File: src/rtl/mxalu_arb.sv
// Two-requester front end for a shared combinational ALU: round-robin grant,
// SETTLE-cycle operand hold with chip select, then a held response until accepted.
module mxalu_arb #(
    parameter int unsigned SETTLE = 1
) (
    input  logic       clk,
    input  logic       rst_n,
    input  logic       req0_valid,
    output logic       req0_ready,
    input  logic [3:0] req0_opcode,
    input  logic [7:0] req0_a,
    input  logic [7:0] req0_b,
    input  logic       req1_valid,
    output logic       req1_ready,
    input  logic [3:0] req1_opcode,
    input  logic [7:0] req1_a,
    input  logic [7:0] req1_b,
    output logic       rsp_valid,
    input  logic       rsp_ready,
    output logic [7:0] rsp_f,
    output logic       rsp_carry,
    output logic       rsp_eq,
    output logic       rsp_zero,
    output logic       rsp_id,
    output logic [3:0] alu_opcode,
    output logic [7:0] alu_a,
    output logic [7:0] alu_b,
    output logic       alu_cs_n,
    input  logic [7:0] alu_f,
    input  logic       alu_cn8_n,
    input  logic       alu_a_b,
    output logic       busy
);

    typedef enum logic [1:0] {IDLE, EXEC, RESP} state_t;

    localparam logic [3:0] SETTLE_M1 = 4'(SETTLE - 1);

    state_t     state_q, state_d;
    logic [3:0] cnt_q, cnt_d;
    logic       last_id_q, last_id_d;
    logic [3:0] op_q, op_d;
    logic [7:0] a_q, a_d;
    logic [7:0] b_q, b_d;
    logic       id_q, id_d;
    logic [7:0] rsp_f_q, rsp_f_d;
    logic       rsp_carry_q, rsp_carry_d;
    logic       rsp_eq_q, rsp_eq_d;
    logic       rsp_zero_q, rsp_zero_d;
    logic       rsp_id_q, rsp_id_d;
    logic       grant0, grant1;

    // On a tie the requester that did not own the last response wins.
    assign grant0 = (state_q == IDLE) & rst_n & req0_valid & (~req1_valid | last_id_q);
    assign grant1 = (state_q == IDLE) & rst_n & req1_valid & (~req0_valid | ~last_id_q);

    always_comb begin
        state_d     = state_q;
        cnt_d       = cnt_q;
        last_id_d   = last_id_q;
        op_d        = op_q;
        a_d         = a_q;
        b_d         = b_q;
        id_d        = id_q;
        rsp_f_d     = rsp_f_q;
        rsp_carry_d = rsp_carry_q;
        rsp_eq_d    = rsp_eq_q;
        rsp_zero_d  = rsp_zero_q;
        rsp_id_d    = rsp_id_q;
        case (state_q)
            IDLE: begin
                if (grant0 | grant1) begin
                    op_d    = grant1 ? req1_opcode : req0_opcode;
                    a_d     = grant1 ? req1_a : req0_a;
                    b_d     = grant1 ? req1_b : req0_b;
                    id_d    = grant1;
                    cnt_d   = SETTLE_M1;
                    state_d = EXEC;
                end
            end
            EXEC: begin
                if (cnt_q == 4'd0) begin
                    rsp_f_d     = alu_f;
                    rsp_carry_d = ~alu_cn8_n;
                    rsp_eq_d    = alu_a_b;
                    rsp_zero_d  = (alu_f == 8'h00);
                    rsp_id_d    = id_q;
                    state_d     = RESP;
                end else begin
                    cnt_d = cnt_q - 4'd1;
                end
            end
            RESP: begin
                if (rsp_ready) begin
                    last_id_d = rsp_id_q;
                    state_d   = IDLE;
                end
            end
            default: state_d = IDLE;
        endcase
    end

    always_ff @(posedge clk or negedge rst_n) begin
        if (!rst_n) begin
            state_q     <= IDLE;
            cnt_q       <= 4'd0;
            last_id_q   <= 1'b1;
            op_q        <= 4'd0;
            a_q         <= 8'd0;
            b_q         <= 8'd0;
            id_q        <= 1'b0;
            rsp_f_q     <= 8'd0;
            rsp_carry_q <= 1'b0;
            rsp_eq_q    <= 1'b0;
            rsp_zero_q  <= 1'b0;
            rsp_id_q    <= 1'b0;
        end else begin
            state_q     <= state_d;
            cnt_q       <= cnt_d;
            last_id_q   <= last_id_d;
            op_q        <= op_d;
            a_q         <= a_d;
            b_q         <= b_d;
            id_q        <= id_d;
            rsp_f_q     <= rsp_f_d;
            rsp_carry_q <= rsp_carry_d;
            rsp_eq_q    <= rsp_eq_d;
            rsp_zero_q  <= rsp_zero_d;
            rsp_id_q    <= rsp_id_d;
        end
    end

    // Operand registers feed the ALU directly, so they hold outside EXEC.
    assign req0_ready = grant0;
    assign req1_ready = grant1;
    assign alu_opcode = op_q;
    assign alu_a      = a_q;
    assign alu_b      = b_q;
    assign alu_cs_n   = (state_q != EXEC);
    assign rsp_valid  = (state_q == RESP);
    assign rsp_f      = rsp_f_q;
    assign rsp_carry  = rsp_carry_q;
    assign rsp_eq     = rsp_eq_q;
    assign rsp_zero   = rsp_zero_q;
    assign rsp_id     = rsp_id_q;
    assign busy       = (state_q != IDLE);

endmodule

File: config.mk
export PLATFORM = ihp-sg13g2
export DESIGN_NAME = mxalu_arb
export DESIGN_NICKNAME = d
export VERILOG_FILES = /design/src/rtl/mxalu_arb.sv
export SDC_FILE = /design/constraint.sdc
export NUM_CORES = 1
export LEC_CHECK = 0
export BUFFER_PORTS_ARGS = -buffer_cell sg13g2_buf_4
export CORE_AREA = 18 18 107 118
export CTS_BUF_LIST = sg13g2_buf_8
export DETAILED_ROUTE_END_ITERATION = 10
export DIE_AREA = 0 0 125 136
export GPL_TIMING_DRIVEN = 0
export PLACE_DENSITY = 0.68
export SYNTH_ARGS = -nofsm -noshare
export SYNTH_HDL_FRONTEND = slang
export SYNTH_SLANG_ARGS = --single-unit
export TNS_END_PERCENT = 50
File: constraint.sdc
create_clock -name clk -period 1.35 [get_ports clk]
set_input_delay 0.27 -clock clk [delete_from_list [all_inputs] [get_ports clk]]
set_output_delay 0.27 -clock clk [all_outputs]
set_load 0.02 [all_outputs]
-- Word level (Yosys, flattened, before mapping)
Index checks and enable logic that the tools add are counted.
- bits in registers: 40
- input bits: 55
- logic and storage cells: 52
- add/sub/neg operators: 1
- equality and inequality tests: 7
- multiplexer cells: 10
- bitwise operators: 12
- reductions and logical operators: 10
- operator list (operator ; number):
    8-bit 2-to-1 mux ; 2
    4-bit 2-to-1 mux ; 3
    8-bit zero test ; 1
    4-bit case mux with 2 select lines ; 1
    2-bit 2-to-1 mux ; 3
    2-bit by 1-bit inequality test with 1-bit output, second input constant ; 3
    2-bit case mux with 3 select lines ; 1
    2-bit AND reduction ; 3
    3-bit AND reduction ; 2
    1-bit AND ; 5
    4-bit zero test ; 1
    2-bit inequality test, second input constant ; 2
    1-bit inverter ; 4
    2-bit nonzero test ; 2
    4-bit by 1-bit subtractor with 4-bit output, second input constant ; 1
    1-bit OR ; 3
    2-bit by 1-bit == test with 1-bit output, second input constant ; 1
    2-bit == test, second input constant ; 1
    2-bit zero test ; 1

-- Depth between registers and ports, before layout
- depth in word-level cells: 7
- gate-level depth with buffers: 6

-- Worst setup path before layout
No wires, ideal clock.
- kind: in2reg
- from: input port req1_valid
- to: register a_q[4], in the netlist alu_a[4]
- arrival: 0.885 ns
- data required time: 1.228 ns
- setup slack: 0.343 ns
- cell stages on the path: 5
- path buffers: 2
- cell sequence: or2_1 nand3_1 buf_1 buf_2 mux2_1
- cells in the longest elaborated chain, start to end: 5
- ends and longest elaborated chain (what ; line ; source):
    start, declared ; 13 ; input logic req1_valid,
    1-bit inverter ; 54 ; assign grant0 = (state_q == IDLE) & rst_n & req0_valid & (~req1_valid | last_id_q);
    1-bit OR ; 54 ;
    1-bit AND ; 54 ;
    1-bit OR ; 72 ; if (grant0 | grant1) begin
    2-bit AND reduction (no source line) ; n/a ;
    end signal, assigned ; 109 ; a_q <= 8'd0;
    end signal, assigned ; 122 ; a_q <= a_d;
    end, declared ; 43 ; logic [7:0] a_q, a_d;
Parallel ways exist; a longest one is shown, timed or not.
A chain may end at the register's enable or synchronous reset.

-- Final worst setup path
- from: register cnt_q[2]
- to: register rsp_f_q[7], in the netlist rsp_f[7]
- cells in the longest elaborated chain, start to end: 2
- ends and longest elaborated chain (what ; line ; source):
    start, declared ; 40 ; logic [3:0] cnt_q, cnt_d;
    start signal, assigned ; 119 ; cnt_q <= cnt_d;
    4-bit zero test ; 82 ; if (cnt_q == 4'd0) begin
    2-bit AND reduction (no source line) ; n/a ;
    end signal, assigned ; 125 ; rsp_f_q <= rsp_f_d;
    end, declared ; 46 ; logic [7:0] rsp_f_q, rsp_f_d;
No other way between the ends.

==> results.cfg <==
[synthesis]
synth.avg_cell_area_um2 = 23.7
syn_nets = 196
synth-xor-area-share_pct = 0
muxShareOfSynthArea_pct = 27.2
synth_comb_area_leader = multiplexers
synthSimpleGateAreaFrac_pct = 9.29
yosysTopAreaCell = dfrbpq_1
synthDistinctLibCells = 23
ys_seq_area_share_pct = 58.7
postSynthCellCount = 141
ys_ff_latch = 40
synth_area_leaders = dfrbpq_1 (59%), mux2_1 (27%), nand3_1 (2.7%)
synth_compound_area_share_pct = 2.28
netlist_area_um2 = 3340
yosys_warnings = 1
yosysTopAreaCellShare_pct = 58.7

[sta]
setup-tns-final_ns = 0
setup_viol = 0
period_needed_ns = 1.24
skew_ns = 0.00136
hold_violations = 0
slew_headroom_pct = 90.3
drv_fanout = 0
rsz0062_at_grt = false
final_max_slew_viol_count = 0
fmax_mhz = 808
period_share_pct = 91.7
worst_pin_slew_ns = 0.244

[placement]
portBuffers = 91
hpwl_um = 6070
routabilityCongestion = 0.523
place_inst = 245

[drt]
firstDrtPassIters = 4
ant_nets = 0
viasPerCell = 5.46
vias = 1392
avgRoutedWirePerCell_um = 28.4
drc = 0
routed_wl_um = 7230
drtIter0Drc = 34

[setup_path]
crit_type = flop to flop
reg2reg_slack_ns = 0.11
crit_fanout = 8
crit_arrival_ns = 1.29
crit_path_end_kind = flop
critPathRequiredTime_ns = 1.40
worstSetupStartpointType = flop
reg2regPathDepth = 5

[clock_tree]
htree_levels = 3
cts_root_buf = buf_8
hold_buffers = 0
clkSlewWorstSetupHoldPaths_ns = 0.03
cts_buffers = 9
clk_latency_ns = 0.17
cts_sinks = 40
cts_tree = done
clockBufferDepth = 2

[job]
maxCapViolCount = 0

[power_and_ir_drop]
max-vdd-ir-drop_mv = 8.85
leakagePower_nw = 276
p_clk_share_pct = 15.8
seqPwrFrac_pct = 50.3
combPwrFrac_pct = 33.9
power_density_nw_per_um2 = 989
p_sw_w = 0.00117
switching_share_pct = 23.6
p_int_w = 0.00377

[floorplanning]
die_y_um = 136
die-area_um2 = 17000
nWellTaps = 0
core_um2 = 8680
start_util_pct = 38.5
num_rows = 26
dieWidth_um = 125
ioPinCount = 92

[global_routing]
grt_pass1_vias = 1596
grt_max_degree = 9
antenna_found_initial = 0
grt_pass1_wl_um = 11000
track_usage_pct = 6.15
grt_overflow = 0

[final_layout]
stdcell_count = 255
drive_above_1_share_pct = 43.5
antenna_cells = 0
area_growth_syn_to_layout_pct = 49.5
nets = 312

[min_path]
min_path_type = input port to flop
min_path_cells = 2

[status]
outcome = complete, no violations
## cells in the mapped netlist, drive strengths merged
library cell,instances
mux2,50
dfrbpq,40
nand3,10
nand2,8
buf,6
o21ai,6
inv,3
nand2b,3
nor2,3
nor4,3
nor2b,2
or2,2
a21o,1
a21oi,1
and3,1
nand4,1
nor3,1
## layer usage
layer   up-vias  global-route usage [%]  wire (µm)
Metal5        -                       0          0
Metal4        0                       0         50
Metal3        6                    9.45       3070
Metal2      618                    16.1       4110
Metal1      768                       -          -
## through the flow
step	setup slack (ns)	power (W)	utilization [%]	cell area (µm²)	hold slack [ns]
2_1_floorplan	0.343	0.00332	-	3340	0.271
3_3_place_gp	-0.211	0.00417	53.7	4660	0.275
3_5_place_dp	-0.443	0.00420	54.8	4760	0.281
4_1_cts	0.0868	0.00500	57.5	4990	0.247
5_1_grt	0.0281	0.00517	57.5	4990	0.242
6_report	0.112	0.00494	57.5	4990	0.254
## sequential cells by signal (all words and copies together) (netlist names)
register and flops:
alu_b 8, alu_a 8, rsp_id 1, rsp_zero 1, rsp_eq 1, id_q 1, last_id_q 1, alu_opcode 4
rsp_f 8, cnt_q 4, rsp_carry 1, state_q 2
## final timing paths
check                      startpoint            end
min in group asynchronous       rst_n  alu_opcode[2]
setup reg to reg             cnt_q[2]       rsp_f[7]
max in group asynchronous       rst_n      rsp_carry
setup / recovery             cnt_q[2]       rsp_f[7]
hold reg to reg             rsp_carry      rsp_carry
hold / removal              alu_cn8_n      rsp_carry
## cell type report
class                   count  area, µm²
inverters                   3       16.3
fillers                   457       3690
multi-input cells          92       1300
repair buffers            105       1440
flip-flops and latches     40       1960
clock buffers               9        212
plain buffers               6       68.9
## layout by cell type, fill, tap and decap left out
master / synthesis / layout
mux2_1: 49 / 49
a21oi_1: 1 / 1
buf_1: 1 / 13
or2_1: 2 / 2
nor3_1: 1 / 1
nand2_2: 1 / 1
mux2_2: 1 / 1
buf_2: 2 / 3
nand3_1: 10 / 10
a21o_1: 1 / 1
nand2_1: 7 / 7
nor2b_2: 1 / 1
and3_1: 1 / 1
buf_4: 3 / 94
dfrbpq_1: 40 / 40
nor4_1: 3 / 3
nand4_1: 1 / 1
o21ai_1: 6 / 6
inv_1: 3 / 3
nor2b_1: 1 / 1
nor2_2: 1 / 1
nor2_1: 2 / 2
nand2b_1: 3 / 3
buf_8: 0 / 10
## power by group through the flow
stage / Combinational, W / Clock [W] / Sequential (W)
CTS: 0.00171 / 0.000795 / 0.00250
global placement: 0.00167 / 0 / 0.00250
detailed placement: 0.00170 / 0 / 0.00250
global route: 0.00180 / 0.000840 / 0.00254
finish: 0.00167 / 0.000780 / 0.00248
floorplan: 0.000598 / 0 / 0.00272
## logic make-up (layout without fill, tap and decap cells)
| kind of cell | count (synthesis) | after routing |
|---|---|---|
| buffers and inverters | 9 | 123 |
| DFF | 40 | 40 |
| and+or+nand+nor | 34 | 34 |
| AOI/OAI and AO/OA | 8 | 8 |
| muxes | 50 | 50 |
## critical path: stages, from the launching register on
cell,delay (ns)
dfrbpq_1,0.22
nor4_1,0.23
nand2_2,0.20
buf_4,0.13
buf_1,0.16
mux2_1,0.17
## timing repair
item                       CTS  global route
setup endpoints to repair   22             0
setup buffers                2             0
gates resized for setup      3             0
(Power assumes the default switching activity.)
